**src/rtl/cic_decim_sequencer.sv**
```systemverilog
// Strobe sequencer for a decimating CIC filter: rate counter, comb-stage strobe delay line,
// PRIME flush of stale comb history and output handshake. Optional macro CIC_SEQ_OVERRUN_CNT_EN.
module cic_decim_sequencer #(
    parameter int unsigned STAGES = 5,
    parameter int unsigned RATE_W = 12
) (
    input  logic              clock,
    input  logic              rst_n,
    input  logic              in_strobe,
    input  logic [RATE_W-1:0] rate,
    input  logic              rate_load,
    output logic [STAGES-1:0] comb_strobe,
    output logic              out_valid,
    input  logic              out_ready,
    output logic              overrun,
    output logic [7:0]        overrun_cnt,
    output logic [1:0]        state
);
    localparam int unsigned DW = $clog2(STAGES + 1);

    typedef enum logic [1:0] {
        IDLE  = 2'd0,
        PRIME = 2'd1,
        RUN   = 2'd2
    } state_t;

    state_t            state_q, state_d;
    logic [RATE_W-1:0] cnt_q, cnt_d;
    logic [RATE_W-1:0] r_q, r_d;
    logic [RATE_W-1:0] pend_rate_q, pend_rate_d;
    logic              pend_q, pend_d;
    logic [DW-1:0]     disc_q, disc_d;
    logic [STAGES-1:0] cs_q, cs_d;
    logic              valid_q, valid_d;
    logic              ovr_q, ovr_d;
    logic              boundary_c, end_c, ovr_event_c;
    logic [RATE_W-1:0] rate_clamped_c;

    assign rate_clamped_c = (rate < RATE_W'(2)) ? RATE_W'(2) : rate;
    assign boundary_c     = (state_q != IDLE) && in_strobe && (cnt_q == r_q - RATE_W'(1));
    assign end_c          = cs_q[STAGES-1];

    // State register and all registered outputs
    always_ff @(posedge clock) begin
        if (!rst_n) begin
            state_q     <= IDLE;
            cnt_q       <= '0;
            r_q         <= RATE_W'(2);
            pend_rate_q <= '0;
            pend_q      <= 1'b0;
            disc_q      <= '0;
            cs_q        <= '0;
            valid_q     <= 1'b0;
            ovr_q       <= 1'b0;
        end else begin
            state_q     <= state_d;
            cnt_q       <= cnt_d;
            r_q         <= r_d;
            pend_rate_q <= pend_rate_d;
            pend_q      <= pend_d;
            disc_q      <= disc_d;
            cs_q        <= cs_d;
            valid_q     <= valid_d;
            ovr_q       <= ovr_d;
        end
    end

    // Next-state, counter, delay line and handshake logic
    always_comb begin
        state_d     = state_q;
        cnt_d       = cnt_q;
        r_d         = r_q;
        pend_rate_d = pend_rate_q;
        pend_d      = pend_q;
        disc_d      = disc_q;
        valid_d     = valid_q;
        ovr_event_c = 1'b0;
        cs_d        = (cs_q << 1) | STAGES'(boundary_c);

        if (boundary_c) begin
            cnt_d = '0;
        end else if ((state_q != IDLE) && in_strobe) begin
            cnt_d = cnt_q + RATE_W'(1);
        end

        case (state_q)
            IDLE: begin
                if (rate_load) begin
                    r_d     = rate_clamped_c;
                    cnt_d   = '0;
                    disc_d  = '0;
                    valid_d = 1'b0;
                    state_d = PRIME;
                end
            end
            PRIME: begin
                if (end_c) begin
                    if (disc_q == DW'(STAGES - 1)) begin
                        disc_d  = '0;
                        state_d = RUN;
                    end else begin
                        disc_d = disc_q + DW'(1);
                    end
                end
            end
            RUN: begin
                if (valid_q && out_ready) begin
                    valid_d = 1'b0;
                end
                if (end_c) begin
                    ovr_event_c = valid_q && !out_ready;
                    valid_d     = 1'b1;
                end
            end
            default: state_d = IDLE;
        endcase

        // A pending rate takes effect only at a boundary; a load in the same cycle waits for the next one
        if (state_q != IDLE) begin
            if (boundary_c && pend_q) begin
                r_d         = pend_rate_q;
                pend_d      = 1'b0;
                disc_d      = '0;
                valid_d     = 1'b0;
                ovr_event_c = 1'b0;
                state_d     = PRIME;
            end
            if (rate_load) begin
                pend_d      = 1'b1;
                pend_rate_d = rate_clamped_c;
            end
        end

        ovr_d = ovr_event_c;
    end

`ifdef CIC_SEQ_OVERRUN_CNT_EN
    logic [7:0] ocnt_q;

    // Saturating overrun event counter
    always_ff @(posedge clock) begin
        if (!rst_n) begin
            ocnt_q <= 8'd0;
        end else if (ovr_event_c && (ocnt_q != 8'hFF)) begin
            ocnt_q <= ocnt_q + 8'd1;
        end
    end

    assign overrun_cnt = ocnt_q;
`else
    assign overrun_cnt = 8'd0;
`endif

    assign comb_strobe = cs_q;
    assign out_valid   = valid_q;
    assign overrun     = ovr_q;
    assign state       = state_q;

endmodule

```
**config.mk**
```make
export PLATFORM = asap7
export DESIGN_NAME = cic_decim_sequencer
export DESIGN_NICKNAME = d
export VERILOG_FILES = /design/src/rtl/cic_decim_sequencer.sv
export SDC_FILE = /design/constraint.sdc
export NUM_CORES = 1
export LEC_CHECK = 0
export ABC_AREA = 1
export BUFFER_PORTS_ARGS = -buffer_cell BUFx2_ASAP7_75t_R
export CELL_PAD_IN_SITES_DETAIL_PLACEMENT = 0
export CELL_PAD_IN_SITES_GLOBAL_PLACEMENT = 1
export CORE_UTILIZATION = 40
export CORNER = BC
export CTS_BUF_LIST = BUFx2_ASAP7_75t_R
export CTS_CLUSTER_DIAMETER = 8
export DETAILED_ROUTE_END_ITERATION = 12
export PLACE_DENSITY = 0.76
export SLEW_MARGIN = 20
export SYNTH_ARGS = -nofsm -noshare
export SYNTH_HDL_FRONTEND = slang
export SYNTH_SLANG_ARGS = --single-unit
```
**constraint.sdc**
```tcl
# times in ps, capacitances in fF
create_clock -name clock -period 460 [get_ports clock]
set_clock_uncertainty 15 [all_clocks]
set_input_delay 138 -clock clock [delete_from_list [all_inputs] [get_ports clock]]
set_output_delay 138 -clock clock [all_outputs]
set_load 10 [all_outputs]
```
**asap7_excerpts/config.mk**
```make
# From asap7/config.mk (excerpt)
# The design's config.mk overrides what is set with ?=.
export DONT_USE_CELLS          = *x1p*_ASAP7* *xp*_ASAP7*
export DONT_USE_CELLS          += SDF* ICG*
export IO_PLACER_H             ?= M4
export IO_PLACER_V             ?= M5
export PLACE_DENSITY ?= 0.60
export MIN_ROUTING_LAYER       ?= M2
export MIN_CLK_ROUTING_LAYER   ?= M4
export MAX_ROUTING_LAYER       ?= M7
```
**asap7_excerpts/tech.lef**
```lef
# From asap7/lef/asap7_tech_1x_201209.lef (excerpt)
LAYER M1
  TYPE ROUTING ;
  DIRECTION VERTICAL ;
  PITCH 0.036 ;
  WIDTH 0.018 ;
END M1
LAYER M2
  TYPE ROUTING ;
  DIRECTION HORIZONTAL ;
  WIDTH 0.018 ;
  PITCH 0.045 0.036 ;
END M2
LAYER M3
  TYPE ROUTING ;
  DIRECTION VERTICAL ;
  PITCH 0.036 ;
  WIDTH 0.018 ;
END M3
LAYER M4
  TYPE ROUTING ;
  DIRECTION HORIZONTAL ;
  PITCH 0.048 ;
  WIDTH 0.024 ;
END M4
LAYER M5
  TYPE ROUTING ;
  DIRECTION VERTICAL ;
  PITCH 0.048 ;
  WIDTH 0.024 ;
END M5
LAYER M6
  TYPE ROUTING ;
  DIRECTION HORIZONTAL ;
  PITCH 0.064 ;
  WIDTH 0.032 ;
END M6
LAYER M7
  TYPE ROUTING ;
  DIRECTION VERTICAL ;
  PITCH 0.064 ;
  WIDTH 0.032 ;
  TYPE ROUTING ;
  DIRECTION VERTICAL ;
END M7
# From asap7/lef/asap7sc7p5t_28_R_1x_220121a.lef (excerpt)
SITE asap7sc7p5t
  CLASS CORE ;
  SIZE 0.054 BY 0.270 ;
END asap7sc7p5t
```
**asap7_excerpts/setRC.tcl**
```tcl
# From asap7/setRC.tcl (excerpt)
# kohm/um and fF/um, for estimates until the routed wires are extracted.
set_layer_rc -layer M2 -resistance 4.62311E-02 -capacitance 1.84542E-01
set_layer_rc -layer M3 -resistance 3.63251E-02 -capacitance 1.53955E-01
set_layer_rc -layer M4 -resistance 2.03083E-02 -capacitance 1.89434E-01
set_layer_rc -layer M5 -resistance 1.93005E-02 -capacitance 1.71593E-01
set_layer_rc -layer M6 -resistance 1.18619E-02 -capacitance 1.76146E-01
set_layer_rc -layer M7 -resistance 1.25311E-02 -capacitance 1.47030E-01
set_wire_rc -signal -resistance 3.23151E-02 -capacitance 1.73323E-01
set_wire_rc -clock -resistance 5.13971E-02 -capacitance 1.44549E-01
```
**asap7_excerpts/cells.lib**
```liberty
/* Parts of the Liberty data used for synthesis and timing (excerpt, values as in the source). It
   holds, for a selection of cell families, the type with the most instances after synthesis of the
   first run. It also covers part of the worst setup path after synthesis of the first run. Delay
   tables are given for some arcs of that path. Where several tables fit an arc's edges, the slowest
   sets its delay; tables that set no delay on this path are left out. All files have the units and
   conditions of the first. Everything else is left out. */
/* asap7/lib/NLDM/asap7sc7p5t_INVBUF_RVT_FF_nldm_220122.lib.gz */
library (asap7sc7p5t_INVBUF_RVT_FF_nldm_211120) {
  delay_model : table_lookup;
  capacitive_load_unit (1,ff);
  leakage_power_unit : "1pW";
  time_unit : "1ps";
  voltage_unit : "1V";
  nom_temperature : 0;
  nom_voltage : 0.77;
  operating_conditions (PVT_0P77V_0C) {
    process : 1;
    temperature : 0;
    voltage : 0.77;
  }
  cell (INVx1_ASAP7_75t_R) {
    area : 0.04374;
    leakage_power () {
      value : 32.6162;
    }
    pin (Y) {
      direction : output;
      function : "!A";
    }
    pin (A) {
      direction : input;
      capacitance : 0.683716;
    }
  }
}
/* asap7/lib/NLDM/asap7sc7p5t_SIMPLE_RVT_FF_nldm_211120.lib.gz */
library (asap7sc7p5t_SIMPLE_RVT_FF_nldm_250407) {
  lu_table_template (delay_template_7x7) {
    variable_1 : input_net_transition;
    variable_2 : total_output_net_capacitance;
  }
  cell (NAND2x1_ASAP7_75t_R) {
    area : 0.08748;
    cell_leakage_power : 73.0228;
    leakage_power () {
      value : 73.0228;
    }
    pin (Y) {
      direction : output;
      function : "(!A) + (!B)";
      timing () {
        related_pin : "A";
        timing_sense : negative_unate;
        timing_type : combinational;
        cell_rise (delay_template_7x7) {
          index_1 ("5, 10, 20, 40, 80, 160, 320");
          index_2 ("0.72, 1.44, 2.88, 5.76, 11.52, 23.04, 46.08");
          values ( \
            "7.75494, 9.7572, 13.6493, 21.2951, 36.4812, 66.7706, 127.311", \
            "9.39398, 11.4082, 15.3268, 23.0008, 38.2052, 68.507, 129.047", \
            "12.2943, 14.6909, 18.764, 26.4519, 41.6977, 72.0438, 132.584", \
            "16.4925, 19.5726, 24.8797, 33.49, 48.736, 79.0879, 139.679", \
            "22.6271, 26.6672, 33.6571, 44.9163, 62.784, 93.2773, 153.858", \
            "31.9254, 37.2873, 46.4897, 61.2265, 84.8613, 121.191, 182.38", \
            "47.13, 54.009, 65.6682, 85.2453, 116.418, 164.373, 238.201" \
          );
        }
      }
    }
    pin (A) {
      direction : input;
      capacitance : 1.07898;
    }
    pin (B) {
      direction : input;
      capacitance : 1.08055;
    }
  }
  cell (XNOR2x2_ASAP7_75t_R) {
    area : 0.16038;
    pin (Y) {
      direction : output;
      function : "(A * B) + (!A * !B)";
      timing () {
        related_pin : "B";
        timing_sense : negative_unate;
        timing_type : combinational;
        when : "!A";
        cell_fall (delay_template_7x7) {
          index_1 ("5, 10, 20, 40, 80, 160, 320");
          index_2 ("1.44, 2.88, 5.76, 11.52, 23.04, 46.08, 92.16");
          values ( \
            "24.56, 27.1547, 31.4057, 38.8004, 52.5193, 79.3931, 132.907", \
            "25.7601, 28.3497, 32.6001, 39.9901, 53.7281, 80.5736, 134.113", \
            "27.6704, 30.2613, 34.5213, 41.9206, 55.6373, 82.525, 136.033", \
            "30.3133, 32.8804, 37.1038, 44.4967, 58.2212, 85.0833, 138.608", \
            "34.0129, 36.5606, 40.8017, 48.1692, 61.8567, 88.7215, 142.259", \
            "38.8308, 41.4018, 45.6585, 53.0398, 66.7461, 93.5975, 147.034", \
            "44.7823, 47.3656, 51.6344, 59.0338, 72.7726, 99.6366, 153.142" \
          );
        }
      }
    }
    pin (A) {
      direction : input;
      capacitance : 1.08224;
    }
    pin (B) {
      direction : input;
      capacitance : 1.01434;
    }
  }
}
/* asap7/lib/NLDM/asap7sc7p5t_SEQ_RVT_FF_nldm_220123.lib */
library (asap7sc7p5t_SEQ_RVT_FF_nldm_220123) {
  cell (DFFHQNx1_ASAP7_75t_R) {
    area : 0.2916;
    leakage_power () {
      value : 150.698;
    }
    pin (QN) {
      direction : output;
      function : "IQN";
    }
    pin (CLK) {
      direction : input;
      capacitance : 0.52201;
    }
    pin (D) {
      direction : input;
      capacitance : 0.62135;
    }
    ff (IQN,IQNN) {
      clocked_on : "CLK";
      next_state : "!D";
    }
  }
}
```
# The excerpt's cells in the synthesized netlist of the first run
# synth_cell_usage
lib_cell,count,total_area_um2
INVx1,60,2.624
DFFHQNx1,49,14.288
NAND2x1,40,3.499
XNOR2x2,9,1.443
types not in the excerpt (26),223,24.888
total,381,46.743

# Slew, load and delay along the worst setup path after synthesis of the first run
# OpenSTA, ideal clock, no wires.
# synth_launch
path_kind,input port to flip-flop
port_arrival_ps,138.0
# synth_arcs
lib_cell,arc,edge_in_out,input_transition_ps,fanout,load_cap_fF,arc_delay_ps,out_arrival_ps
NAND2x1,A to Y,fall to rise,0.0,4,4.51,16.3,154.3
NOR2x1,B to Y,rise to fall,31.6,3,2.21,15.9,170.1
AND4x1,A to Y,fall to fall,21.9,4,3.60,22.1,192.2
NAND3x1,A to Y,fall to rise,20.0,4,4.14,21.7,213.9
NOR3x1,A to Y,rise to fall,35.7,4,3.60,22.2,236.1
NAND3x1,A to Y,fall to rise,30.9,2,2.09,18.5,254.6
XNOR2x2,B to Y,rise to fall,24.5,1,2.11,29.5,284.1
NOR2x2,A to Y,fall to rise,10.3,1,0.62,6.9,291.0
# synth_path_end
arrival_time_ps,291.0
t_required_ps,429.7
slack_ps,138.6

==> impl_metrics.sql, run 1 <==
INSERT INTO impl_metrics (metric_group, metric, value, unit) VALUES
('sta', 'fmax', '3.01', 'GHz'),
('synth', 'synthesis.instances', '381', ''),
('synth', 'syn_area_per_cell', '0.123', 'um2'),
('clock_network', 'hold_bufs_inserted_after_cts', '0', ''),
('worst_setup_path', 'worstPathCellList', 'NAND2x2 > NOR2x2 > NAND2x2 > NOR2x2 > NAND2x1 > AOI21x1 > OAI21x1 > NOR3x1 > AOI21x1 > NAND2x1 > AOI21x1', ''),
('synth', 'library_cell_with_the_highest_instance_count_after_synthesis', 'INVx1_ASAP7_75t_R', ''),
('clock_network', 'cts_resized', '0', ''),
('place', 'dp.final_hpwl', '607', 'um'),
('final_layout', 'fillers', '623', ''),
('synth', 'synth_top_cell_area_share', '30.6', '%'),
('worst_setup_path', 'slowest_delay', '67', 'ps'),
('global_routing', 'first_global_vias', '2938', ''),
('worst_setup_path', 'crit_type', 'flop to flop', ''),
('worst_setup_path', 'worstSetupStartpointType', 'flop', ''),
('clock_network', 'clockBufferDepth', '2', ''),
('route', 'drc_errors_left', '0', ''),
('route', 'm4_length', '34', 'um'),
('final_layout', 'area_taken_by_multi_input_logic_gates', '28.1', 'um2'),
('route', 'route.m3.wl', '385', 'um'),
('worst_setup_path', 'critPathMaxFanout', '12', ''),
('synth', 'synth.ff_latch_count', '49', ''),
('die', 'die-width', '12.8', 'um'),
('sta', 'finalWorstPathRequiredPeriod', '332', 'ps'),
('synth', 'yosysUniqueCellTypes', '30', ''),
('final_layout', 'syn2layout_area_growth', '7.55', '%'),
('die', 'fp-row-count', '39', ''),
('worst_setup_path', 'required_time_at_the_endpoint_of_the_critical_path', '475', 'ps'),
('power', 'worst_supply_voltage_drop_on_vdd', '3300', 'uV'),
('clock_network', 'cts_post_setup_buffers_inserted', '0', ''),
('status', 'status', 'complete, no violations', ''),
('power', 'power.static_leakage', '0.0311', 'uW'),
('synth', 'yosysWarnings', '1', ''),
('clock_network', 'h-tree-depth', '2', ''),
('flow_run', 'maxCapViolCount', '0', ''),
('die', 'floorplan_die_area', '164', 'um2'),
('clock_network', 'tritoncts_clock_tree', 'built', ''),
('worst_setup_path', 'timing.critical_path.slowest_stage_cell', 'DFFHQNx1_ASAP7_75t_R', ''),
('sta', 'finalMaxSlewViolations', '0', ''),
('clock_network', 'tritoncts.num_buffers', '5', ''),
('die', 'num_io_pins', '34', ''),
('sta', 'rsz0062_at_grt', 'false', ''),
('die', 'die-height', '12.8', 'um'),
('synth', 'async_flop_share', '0', '%'),
('route', 'm2_length', '319', 'um'),
('clock_network', 'worstSkewPairLatency', '43', 'ps'),
('worst_setup_path', 'critPathCaptureType', 'flop', ''),
('synth', 'summed_instance_area_of_the_synthesized_netlist', '46.7', 'um2'),
('route', 'route.detailed.wl_per_inst', '1.59', 'um'),
('worst_setup_path', 'path_common_cell', 'AOI21x1_ASAP7_75t_R', ''),
('route', 'topRoutingLayerUsed', 'M5', ''),
('die', 'core-area', '113', 'um2'),
('place', 'gp_congestion', '0.538', ''),
('place', 'detailed_place.area', '49.7', 'um2'),
('global_routing', 'global_route.overflow_total', '0', ''),
('route', 'vias_post_dr', '2895', ''),
('place', 'port_buffers', '25', ''),
('sta', 'timing.final.hold_violations', '0', ''),
('route', 'detail_route.iter0.violations', '55', ''),
('synth', 'post_synth_most_frequent_cells', 'INVx1_ASAP7_75t_R, DFFHQNx1_ASAP7_75t_R, NAND2x1_ASAP7_75t_R', ''),
('place', 'post-place-cells', '474', ''),
('global_routing', 'largest_net_degree_at_the_start_of_global_routing', '21', ''),
('route', 'route.antenna.remaining_nets', '0', ''),
('power', 'power_per_cell_area', '6750', 'nW/um2'),
('final_layout', 'n_antenna_cell', '0', ''),
('final_layout', 'final_cell_area', '50.3', 'um2'),
('global_routing', 'grt.total_usage', '6.03', '%'),
('global_routing', 'grt_pass1_wl', '1300', 'um'),
('synth', 'dominantRegCellSynth', 'DFFHQNx1_ASAP7_75t_R', ''),
('final_layout', 'share_of_post_route_cells_with_drive_strength_above_1', '30.2', '%'),
('synth', 'synth.yosys.seq_area_share', '30.6', '%'),
('die', 'floorplan.initialDensity', '41.3', '%');
## stage by stage
| stage | power [uW] | utilization [%] |
|---|---|---|
| global route | 350 | 44.4 |
| floorplan | 262 | - |
| finish | 339 | 44.4 |
| CTS | 342 | 44.4 |
| detailed placement | 269 | 43.9 |
| global placement | 268 | 43.9 |
## sequential cells by signal, indices dropped and copies added (netlist names)
signal       count
r_q             12
state            2
cnt_q           12
disc_q           3
pend_rate_q     12
pend_q           1
comb_strobe      5
overrun          1
out_valid        1
## worst max-delay path, delay by kind of cell (launching register included)
kind,cells,cell delay [ps]
AOI/OAI and AO/OA,4,87
DFF,1,67
and+or+nand+nor,7,142
## power breakdown
group / internal [uW] / total, uW / switching, uW
Combinational: 34.8 / 88.8 / 54.0
Clock: 20.8 / 77.0 / 56.2
Sequential: 167 / 173 / 5.97
## metal layers
metal	vias up	track usage, %
M1	1242	-
M2	1547	13.3
M3	80	12.6
M4	26	1.55
M5	0	1.88
M6	0	0
M7	-	0
## cells by family after synthesis
logic type,share of synthesized area (%)
and+or+nand+nor,31.5
DFF,30.6
buffers and inverters,9.17
AOI/OAI and AO/OA,20.1
xor gates and xnor gates,8.61
other,0.0936
## cell type report
cell class / count / area share, %
multi-input cells: 252 / 55.9
inverters: 60 / 5.22
tie cells: 8 / 0.696
well taps: 78 / 4.52
clock buffers: 6 / 0.870
clock inverters: 2 / 0.348
flip-flops and latches: 49 / 28.4
repair buffers: 27 / 3.97
## worst paths after layout
path / from / end / slack [ps] / cells past startpoint
min reg2reg: comb_strobe[3]$_SDFF_PN0_ / comb_strobe[4]$_SDFF_PN0_ / 21 / 1
max reg2reg: r_q[0]$_SDFF_PN0_ / r_q[8]$_SDFF_PN0_ / 128 / 11
min: comb_strobe[3]$_SDFF_PN0_ / comb_strobe[4]$_SDFF_PN0_ / 21 / 1
max: r_q[0]$_SDFF_PN0_ / r_q[8]$_SDFF_PN0_ / 128 / 11
## cells in the final DEF (no fill, tap or decap), types with 4 or more instances in the layout
cell type / netlist / final
AO21x1_ASAP7_75t_R: 11 / 11
NOR2x1_ASAP7_75t_R: 27 / 27
AND2x2_ASAP7_75t_R: 16 / 16
XOR2x2_ASAP7_75t_R: 15 / 15
NAND2x1_ASAP7_75t_R: 40 / 40
OAI21x1_ASAP7_75t_R: 8 / 8
OA21x2_ASAP7_75t_R: 27 / 27
NAND2x2_ASAP7_75t_R: 4 / 4
DFFHQNx1_ASAP7_75t_R: 49 / 49
NOR3x1_ASAP7_75t_R: 6 / 6
AND3x1_ASAP7_75t_R: 11 / 11
NOR2x2_ASAP7_75t_R: 12 / 12
AOI21x1_ASAP7_75t_R: 34 / 34
BUFx2_ASAP7_75t_R: 14 / 31
INVx1_ASAP7_75t_R: 60 / 60
NAND3x1_ASAP7_75t_R: 12 / 12
XNOR2x2_ASAP7_75t_R: 9 / 9
OR4x1_ASAP7_75t_R: 4 / 4
AO32x1_ASAP7_75t_R: 4 / 4
TIELOx1_ASAP7_75t_R: 1 / 8
(Power assumes the default switching activity.)
==> run 2: changes to the inputs <==
--- a/config.mk
+++ b/config.mk
@@ -14,7 +14,7 @@
 export CTS_BUF_LIST = BUFx2_ASAP7_75t_R
 export CTS_CLUSTER_DIAMETER = 8
 export DETAILED_ROUTE_END_ITERATION = 12
-export PLACE_DENSITY = 0.76
+export PLACE_DENSITY = 0.78
 export SLEW_MARGIN = 20
 export SYNTH_ARGS = -nofsm -noshare
 export SYNTH_HDL_FRONTEND = slang
==> constraint.sdc (replaced) <==
# times in ps, capacitances in fF
create_clock -name clock -period 300 [get_ports clock]
set_clock_uncertainty 15 [all_clocks]
set_input_delay 90 -clock clock [delete_from_list [all_inputs] [get_ports clock]]
set_output_delay 90 -clock clock [all_outputs]
set_load 10 [all_outputs]
==> run 2 against run 1 <==
  * Non-clock buffer count is 8 higher
  * Via count up 2.4%
  * Global-route usage down 0.26 points
  * Cell count grew 1.5%
  * Wire length decreased by 3.8%
  * Combinational power increased by 59%
  * Highest routed layer unchanged
==> impl_metrics.sql, run 2 (synthesis results as in run 1) <==
INSERT INTO impl_metrics (metric_group, metric, value, unit) VALUES
('die', 'floorplan_die_area', '164', 'um2'),
('global_routing', 'grt_pass1_wl', '1260', 'um'),
('clock_network', 'cts_num_sinks', '49', ''),
('place', 'port_buffers', '25', ''),
('place', 'gp_congestion', '0.540', ''),
('sta', 'finalMaxSlewViolations', '0', ''),
('worst_setup_path', 'timing.critical_path.arrival', '299', 'ps'),
('worst_setup_path', 'worstPathCellList', 'NAND2x2 > NOR2x2 > NAND2x2 > NOR2x2 > NAND2x1 > AOI21x1 > OAI21x1 > NOR3x1 > AOI21x1 > BUFx3 > NAND2x1 > AOI21x1', ''),
('sta', 'max-slew-margin-rel', '75.8', '%'),
('sta', 'finalWorstPathRequiredPeriod', '284', 'ps'),
('power', 'power_report.internal_total', '339', 'uW'),
('worst_setup_path', 'worstSetupStartpointType', 'flop', ''),
('flow_run', 'maxCapViolCount', '0', ''),
('hold_path', 'worst_min_delay_path_startpoint', 'comb_strobe[3]$_SDFF_PN0_', ''),
('power', 'power.static_leakage', '0.0320', 'uW'),
('route', 'route.m3.wl', '354', 'um'),
('worst_setup_path', 'crit_family', 'simple AND/OR/NAND/NOR gates', ''),
('global_routing', 'first_global_vias', '2934', ''),
('power', 'combPwrFrac', '27.6', '%'),
('final_layout', 'layout.area.seq', '14.3', 'um2'),
('die', 'core-area', '113', 'um2'),
('die', 'num_io_pins', '34', ''),
('sta', 'fmax', '3.52', 'GHz'),
('worst_setup_path', 'critPathMaxFanout', '8', ''),
('sta', 'timing.final.hold_violations', '0', ''),
('sta', 'transition_time_of_the_tightest_slew_check_pin', '77.4', 'ps'),
('route', 'm2_length', '316', 'um'),
('route', 'wirelength', '736', 'um'),
('route', 'vias_post_dr', '2965', ''),
('final_layout', 'fin_nets', '428', ''),
('route', 'drt-pass1-iter-count', '3', ''),
('status', 'status', 'complete, no violations', ''),
('route', 'drc_errors_left', '0', ''),
('sta', 'timing.setup.tns', '0', 'ps'),
('power', 'overall_power_of_the_completed_layout', '511', 'uW'),
('worst_setup_path', 'critPathCaptureType', 'flop', ''),
('worst_setup_path', 'worst_setup_path_startpoint', 'r_q[0]$_SDFF_PN0_', ''),
('hold_path', 'worstHoldPathType', 'flop to flop', ''),
('clock_network', 'tritoncts_clock_tree', 'built', ''),
('die', 'fp-row-count', '39', ''),
('power', 'net_sw_share', '33.7', '%'),
('clock_network', 'cts-root-buf', 'BUFx2_ASAP7_75t_R', ''),
('clock_network', 'h-tree-depth', '2', ''),
('route', 'm4_length', '38', 'um'),
('sta', 'rsz0062_at_grt', 'false', ''),
('power', 'clockPowerShare', '20.7', '%'),
('die', 'die-height', '12.8', 'um'),
('sta', 'report.final.setup_viol', '0', ''),
('clock_network', 'tritoncts.num_buffers', '5', ''),
('final_layout', 'reg.largest.list', 'cnt_q x12, pend_rate_q x12, r_q x12', ''),
('worst_setup_path', 'path_common_cell', 'AOI21x1_ASAP7_75t_R', ''),
('final_layout', 'share_of_post_route_cells_with_drive_strength_above_1', '31.4', '%'),
('clock_network', 'hold_bufs_inserted_after_cts', '0', ''),
('final_layout', 'final_cell_mix', 'INVx1_ASAP7_75t_R, DFFHQNx1_ASAP7_75t_R, NAND2x1_ASAP7_75t_R', ''),
('worst_setup_path', 'r2r-start', 'r_q[0]$_SDFF_PN0_', ''),
('power', 'sequentialPowerShare', '51.6', '%'),
('sta', 'post-route-period-util', '94.7', '%'),
('global_routing', 'largest_net_degree_at_the_start_of_global_routing', '21', ''),
('final_layout', 'most_common_cell_after_layout_fill_and_taps_aside', 'INVx1_ASAP7_75t_R', ''),
('place', 'dp.final_hpwl', '581', 'um'),
('worst_setup_path', 'cp_num_buf_inv', '1', ''),
('route', 'route.antenna.remaining_nets', '0', ''),
('clock_network', 'clkSlewWorstSetupHoldPaths', '33', 'ps'),
('final_layout', 'syn2layout_area_growth', '9.05', '%'),
('route', 'detail_route.iter0.violations', '16', ''),
('clock_network', 'worstSkewPairLatency', '43', 'ps'),
('worst_setup_path', 'timing.critical_path.slowest_stage_cell', 'DFFHQNx1_ASAP7_75t_R', ''),
('worst_setup_path', 'crit_type', 'flop to flop', ''),
('final_layout', 'n_antenna_cell', '0', ''),
('worst_setup_path', 'required_time_at_the_endpoint_of_the_critical_path', '315', 'ps'),
('final_layout', 'area_taken_by_multi_input_logic_gates', '28.1', 'um2'),
('clock_network', 'cts_post_setup_buffers_inserted', '0', ''),
('route', 'route.detailed.wl_per_inst', '1.51', 'um'),
('power', 'power_per_cell_area', '10000', 'nW/um2'),
('global_routing', 'global_route.overflow_total', '0', ''),
('worst_setup_path', 'slowest_delay', '48', 'ps'),
('global_routing', 'grt.total_usage', '5.77', '%'),
('sta', 'finalHoldWorstSlack', '20.9', 'ps'),
('clock_network', 'clockBufferDepth', '2', ''),
('final_layout', 'fillers', '590', ''),
('power', 'worst_supply_voltage_drop_on_vdd', '5310', 'uV'),
('power', 'p_switching', '172', 'uW'),
('die', 'floorplan.initialDensity', '41.3', '%'),
('die', 'die-width', '12.8', 'um'),
('clock_network', 'cts_resized', '0', ''),
('route', 'drt-vias-per-instance', '6.06', '');
## run 2: cell count changes in the layout (fill, tap and decap cells not counted), sizes merged
cell  before  now
BUF       33   40
## run 2: path summary, 6_finish.rpt
path	end	slack, ps	cells after the start
setup / recovery	r_q[9]$_SDFF_PN0_	16	12
hold / removal	comb_strobe[4]$_SDFF_PN0_	21	1
setup reg to reg	r_q[9]$_SDFF_PN0_	16	12
hold reg to reg	comb_strobe[4]$_SDFF_PN0_	21	1
## run 2: power by group through the flow
stage / clock network (uW) / logic, uW / registers [uW]
detailed placement: 0 / 141 / 273
global placement: 0 / 141 / 273
CTS: 109 / 142 / 264
finish: 106 / 141 / 264
floorplan: 0 / 129 / 272
global route: 115 / 148 / 265
## run 2: per-layer routing
layer,GRT usage (%),vias to the layer above,share of wire (%)
M7,0,-,0
M6,0,0,0
M1,-,1256,-
M5,1.98,0,3.7
M4,1.82,27,5.2
M3,11.4,79,48
M2,12.9,1603,43
## run 2: cell type report
cell class	count	area share, %
Tie cell	8	0.686
Sequential cell	49	28.0
Inverter	60	5.15
Timing Repair Buffer	35	5.52
Multi-Input combinational cell	252	55.2
Tap cell	78	4.46
Clock inverter	2	0.257
Clock buffer	5	0.715
## run 2: stage by stage
step / std cells / util, % / area, um2 / setup WS (ps)
after floorplan: 388 / - / 47.0 / 26.6
after global placement: 482 / 44.6 / 50.5 / 12.1
after detailed placement: 482 / 44.6 / 50.5 / 11.5
after CTS: 489 / 45.0 / 51.0 / 16.6
after global routing: 489 / 45.0 / 51.0 / 5.13
final: 489 / 45.0 / 51.0 / 15.9
==> run 3: changes to the inputs <==
--- a/config.mk
+++ b/config.mk
@@ -9,12 +9,13 @@
 export BUFFER_PORTS_ARGS = -buffer_cell BUFx2_ASAP7_75t_R
 export CELL_PAD_IN_SITES_DETAIL_PLACEMENT = 0
 export CELL_PAD_IN_SITES_GLOBAL_PLACEMENT = 1
+export CORE_MARGIN = 2
 export CORE_UTILIZATION = 40
 export CORNER = BC
 export CTS_BUF_LIST = BUFx2_ASAP7_75t_R
 export CTS_CLUSTER_DIAMETER = 8
 export DETAILED_ROUTE_END_ITERATION = 12
-export PLACE_DENSITY = 0.78
+export PLACE_DENSITY = 0.76
 export SLEW_MARGIN = 20
 export SYNTH_ARGS = -nofsm -noshare
 export SYNTH_HDL_FRONTEND = slang
==> constraint.sdc (replaced) <==
# times in ps, capacitances in fF
create_clock -name clock -period 270 [get_ports clock]
set_clock_uncertainty 15 [all_clocks]
set_input_delay 81 -clock clock [delete_from_list [all_inputs] [get_ports clock]]
set_output_delay 81 -clock clock [all_outputs]
set_load 10 [all_outputs]
==> run 3 against run 2 <==
  * Die area increased by 34%
  * Flip-flop and latch count unchanged
  * Combinational power increased by 21%
  * Non-clock buffer count increased by 16
  * Sequential power increased by 11%
  * Register-to-register slack got worse by 16 ps
  * Worst hold slack got worse by 0.93 ps
  * Core utilization increased by 1.8 points
  * Final area increased by 3.9%
  * Highest routed layer unchanged
==> impl_metrics.sql, run 3 (synthesis results as in run 1) <==
INSERT INTO impl_metrics (metric_group, metric, value, unit) VALUES
('sta', 'post-route-period-util', '99.9', '%'),
('die', 'fp-row-count', '39', ''),
('die', 'core-area', '113', 'um2'),
('worst_setup_path', 'crit_type', 'flop to flop', ''),
('worst_setup_path', 'crit_family', 'simple AND/OR/NAND/NOR gates', ''),
('clock_network', 'clockBufferDepth', '2', ''),
('place', 'gp_congestion', '0.553', ''),
('power', 'power_per_cell_area', '11200', 'nW/um2'),
('die', 'num_io_pins', '34', ''),
('route', 'vias_post_dr', '3053', ''),
('final_layout', 'most_common_cell_after_layout_fill_and_taps_aside', 'INVx1_ASAP7_75t_R', ''),
('power', 'overall_power_of_the_completed_layout', '594', 'uW'),
('sta', 'rsz0062_at_grt', 'true', ''),
('sta', 'finalMaxSlewViolations', '0', ''),
('sta', 'timing.final.hold_violations', '0', ''),
('die', 'floorplan_die_area', '219', 'um2'),
('worst_setup_path', 'worstPathCellList', 'BUFx3 > AOI21x1 > INVx1 > NAND3x1 > NAND2x1 > NAND2x1 > NOR2x1 > NAND3x1 > NOR3x1 > AOI21x1 > BUFx6f > NAND2x1 > AOI21x1', ''),
('worst_setup_path', 'slowest_delay', '49', 'ps'),
('worst_setup_path', 'timing.critical_path.arrival', '285', 'ps'),
('hold_path', 'worstHoldPathType', 'flop to flop', ''),
('clock_network', 'cts_num_sinks', '49', ''),
('route', 'drt-vias-per-instance', '6.03', ''),
('die', 'die-width', '14.8', 'um'),
('sta', 'finalHoldWorstSlack', '20.0', 'ps'),
('sta', 'worst_slack', '0.352', 'ps'),
('route', 'route.detailed.wl_per_inst', '1.61', 'um'),
('final_layout', 'syn2layout_area_growth', '13.3', '%'),
('final_layout', 'final_cell_mix', 'INVx1_ASAP7_75t_R, DFFHQNx1_ASAP7_75t_R, NAND2x1_ASAP7_75t_R', ''),
('status', 'status', 'complete, no violations', ''),
('clock_network', 'clkSlewWorstSetupHoldPaths', '35', 'ps'),
('final_layout', 'reg.largest.list', 'cnt_q x12, pend_rate_q x12, r_q x12', ''),
('worst_setup_path', 'cp_num_buf_inv', '3', ''),
('clock_network', 'tritoncts_clock_tree', 'built', ''),
('flow_run', 'maxCapViolCount', '0', ''),
('route', 'wirelength', '815', 'um'),
('sta', 'report.final.setup_viol', '0', ''),
('final_layout', 'fillers', '655', ''),
('route', 'drt-pass1-iter-count', '3', ''),
('place', 'dp.final_hpwl', '634', 'um'),
('worst_setup_path', 'worstSetupStartpointType', 'flop', ''),
('die', 'die-height', '14.8', 'um'),
('global_routing', 'grt_pass1_wl', '1360', 'um'),
('worst_setup_path', 'timing.critical_path.slowest_stage_cell', 'DFFHQNx1_ASAP7_75t_R', ''),
('clock_network', 'worstSkewPairLatency', '44', 'ps'),
('route', 'drc_errors_left', '0', ''),
('final_layout', 'n_antenna_cell', '0', ''),
('clock_network', 'tritoncts.num_buffers', '5', ''),
('place', 'port_buffers', '25', ''),
('sta', 'finalWorstPathRequiredPeriod', '270', 'ps'),
('worst_setup_path', 'required_time_at_the_endpoint_of_the_critical_path', '285', 'ps'),
('global_routing', 'largest_net_degree_at_the_start_of_global_routing', '20', ''),
('global_routing', 'global_route.overflow_total', '0', ''),
('sta', 'transition_time_of_the_tightest_slew_check_pin', '82.3', 'ps'),
('route', 'route.antenna.remaining_nets', '0', ''),
('power', 'power.static_leakage', '0.0344', 'uW'),
('sta', 'max-slew-margin-rel', '74.3', '%'),
('final_layout', 'share_of_post_route_cells_with_drive_strength_above_1', '34.8', '%'),
('clock_network', 'hold_bufs_inserted_after_cts', '0', ''),
('place', 'post-place-ws', '-10.1', 'ps'),
('power', 'worst_supply_voltage_drop_on_vdd', '4250', 'uV'),
('worst_setup_path', 'critPathCaptureType', 'flop', ''),
('die', 'floorplan.initialDensity', '41.3', '%'),
('worst_setup_path', 'critPathMaxFanout', '6', ''),
('global_routing', 'first_global_vias', '3040', ''),
('route', 'detail_route.iter0.violations', '50', ''),
('sta', 'fmax', '3.71', 'GHz'),
('global_routing', 'grt.total_usage', '4.67', '%'),
('clock_network', 'cts-root-buf', 'BUFx2_ASAP7_75t_R', ''),
('final_layout', 'fin_nets', '444', ''),
('clock_network', 'h-tree-depth', '2', '');
-- run 3: cell types whose count changed in the layout (fill, tap and decap cells not counted), sizes merged --
cell  change
BUF      +17
-- run 3: worst reg2reg max path, stage by stage, from the launching register on --
cell and delay [ps]:
DFFHQNx1_ASAP7_75t_R 49, BUFx3_ASAP7_75t_R 24, AOI21x1_ASAP7_75t_R 18, INVx1_ASAP7_75t_R 16
NAND3x1_ASAP7_75t_R 14, NAND2x1_ASAP7_75t_R 10, NAND2x1_ASAP7_75t_R 10, NOR2x1_ASAP7_75t_R 10
NAND3x1_ASAP7_75t_R 18, NOR3x1_ASAP7_75t_R 19, AOI21x1_ASAP7_75t_R 17, BUFx6f_ASAP7_75t_R 19
NAND2x1_ASAP7_75t_R 11, AOI21x1_ASAP7_75t_R 9
-- run 3: what timing repair did --
item / 4_1_cts / 5_1_grt
resized for setup: 0 / 6
setup buffers: 2 / 2
pin swaps: 3 / 9
cloned: 0 / 2
endpoints found under the setup margin: 8 / 20
-- run 3: layout make-up --
| type | instances | area [um2] | area share, % |
|---|---|---|---|
| repair buffers | 51 | 4.45 | 8.40 |
| clock buffers | 6 | 0.437 | 0.826 |
| well taps | 78 | 2.27 | 4.29 |
| tie cells | 8 | 0.350 | 0.661 |
| clock inverters | 2 | 0.175 | 0.330 |
| flip-flops and latches | 49 | 14.3 | 27.0 |
| inverters | 60 | 2.62 | 4.95 |
| multi-input cells | 252 | 28.4 | 53.6 |
-- run 3: report_power, final --
group	switching, uW	leakage (uW)	internal (uW)	total, uW
Sequential	6.51	0.00800	285	292
Combinational	100	0.0260	70.2	171
Clock	96.2	0.000391	35.4	132
Total	203	0.0344	391	594
-- run 3: per-layer routing --
| layer | up-vias | global-route usage [%] | routed length [um] |
|---|---|---|---|
| M1 | 1289 | - | - |
| M2 | 1649 | 10.6 | 342 |
| M3 | 86 | 9.37 | 398 |
| M4 | 29 | 1.35 | 45 |
| M5 | 0 | 1.40 | 29 |
| M6 | 0 | 0 | 0 |
| M7 | - | 0 | 0 |
-- run 3: worst paths after layout --
path              slack [ps]                      start                         to  cells past startpoint
setup / recovery         0.4          r_q[0]$_SDFF_PN0_          r_q[8]$_SDFF_PN0_                     13
hold / removal            20  comb_strobe[2]$_SDFF_PN0_  comb_strobe[3]$_SDFF_PN0_                      1
setup reg to reg         0.4          r_q[0]$_SDFF_PN0_          r_q[8]$_SDFF_PN0_                     13
hold reg to reg           20  comb_strobe[2]$_SDFF_PN0_  comb_strobe[3]$_SDFF_PN0_                      1
-- run 3: stage by stage --
| step | std cells | TNS [ps] | instance area (um2) | utilization (%) |
|---|---|---|---|---|
| floorplan | 388 | 0 | 47.0 | - |
| global placement | 492 | -11.5 | 51.5 | 45.5 |
| detailed placement | 492 | -16.0 | 51.5 | 45.5 |
| CTS | 502 | 0 | 52.3 | 46.2 |
| global route | 506 | -88.7 | 53.0 | 46.8 |
| finish | 506 | 0 | 53.0 | 46.8 |
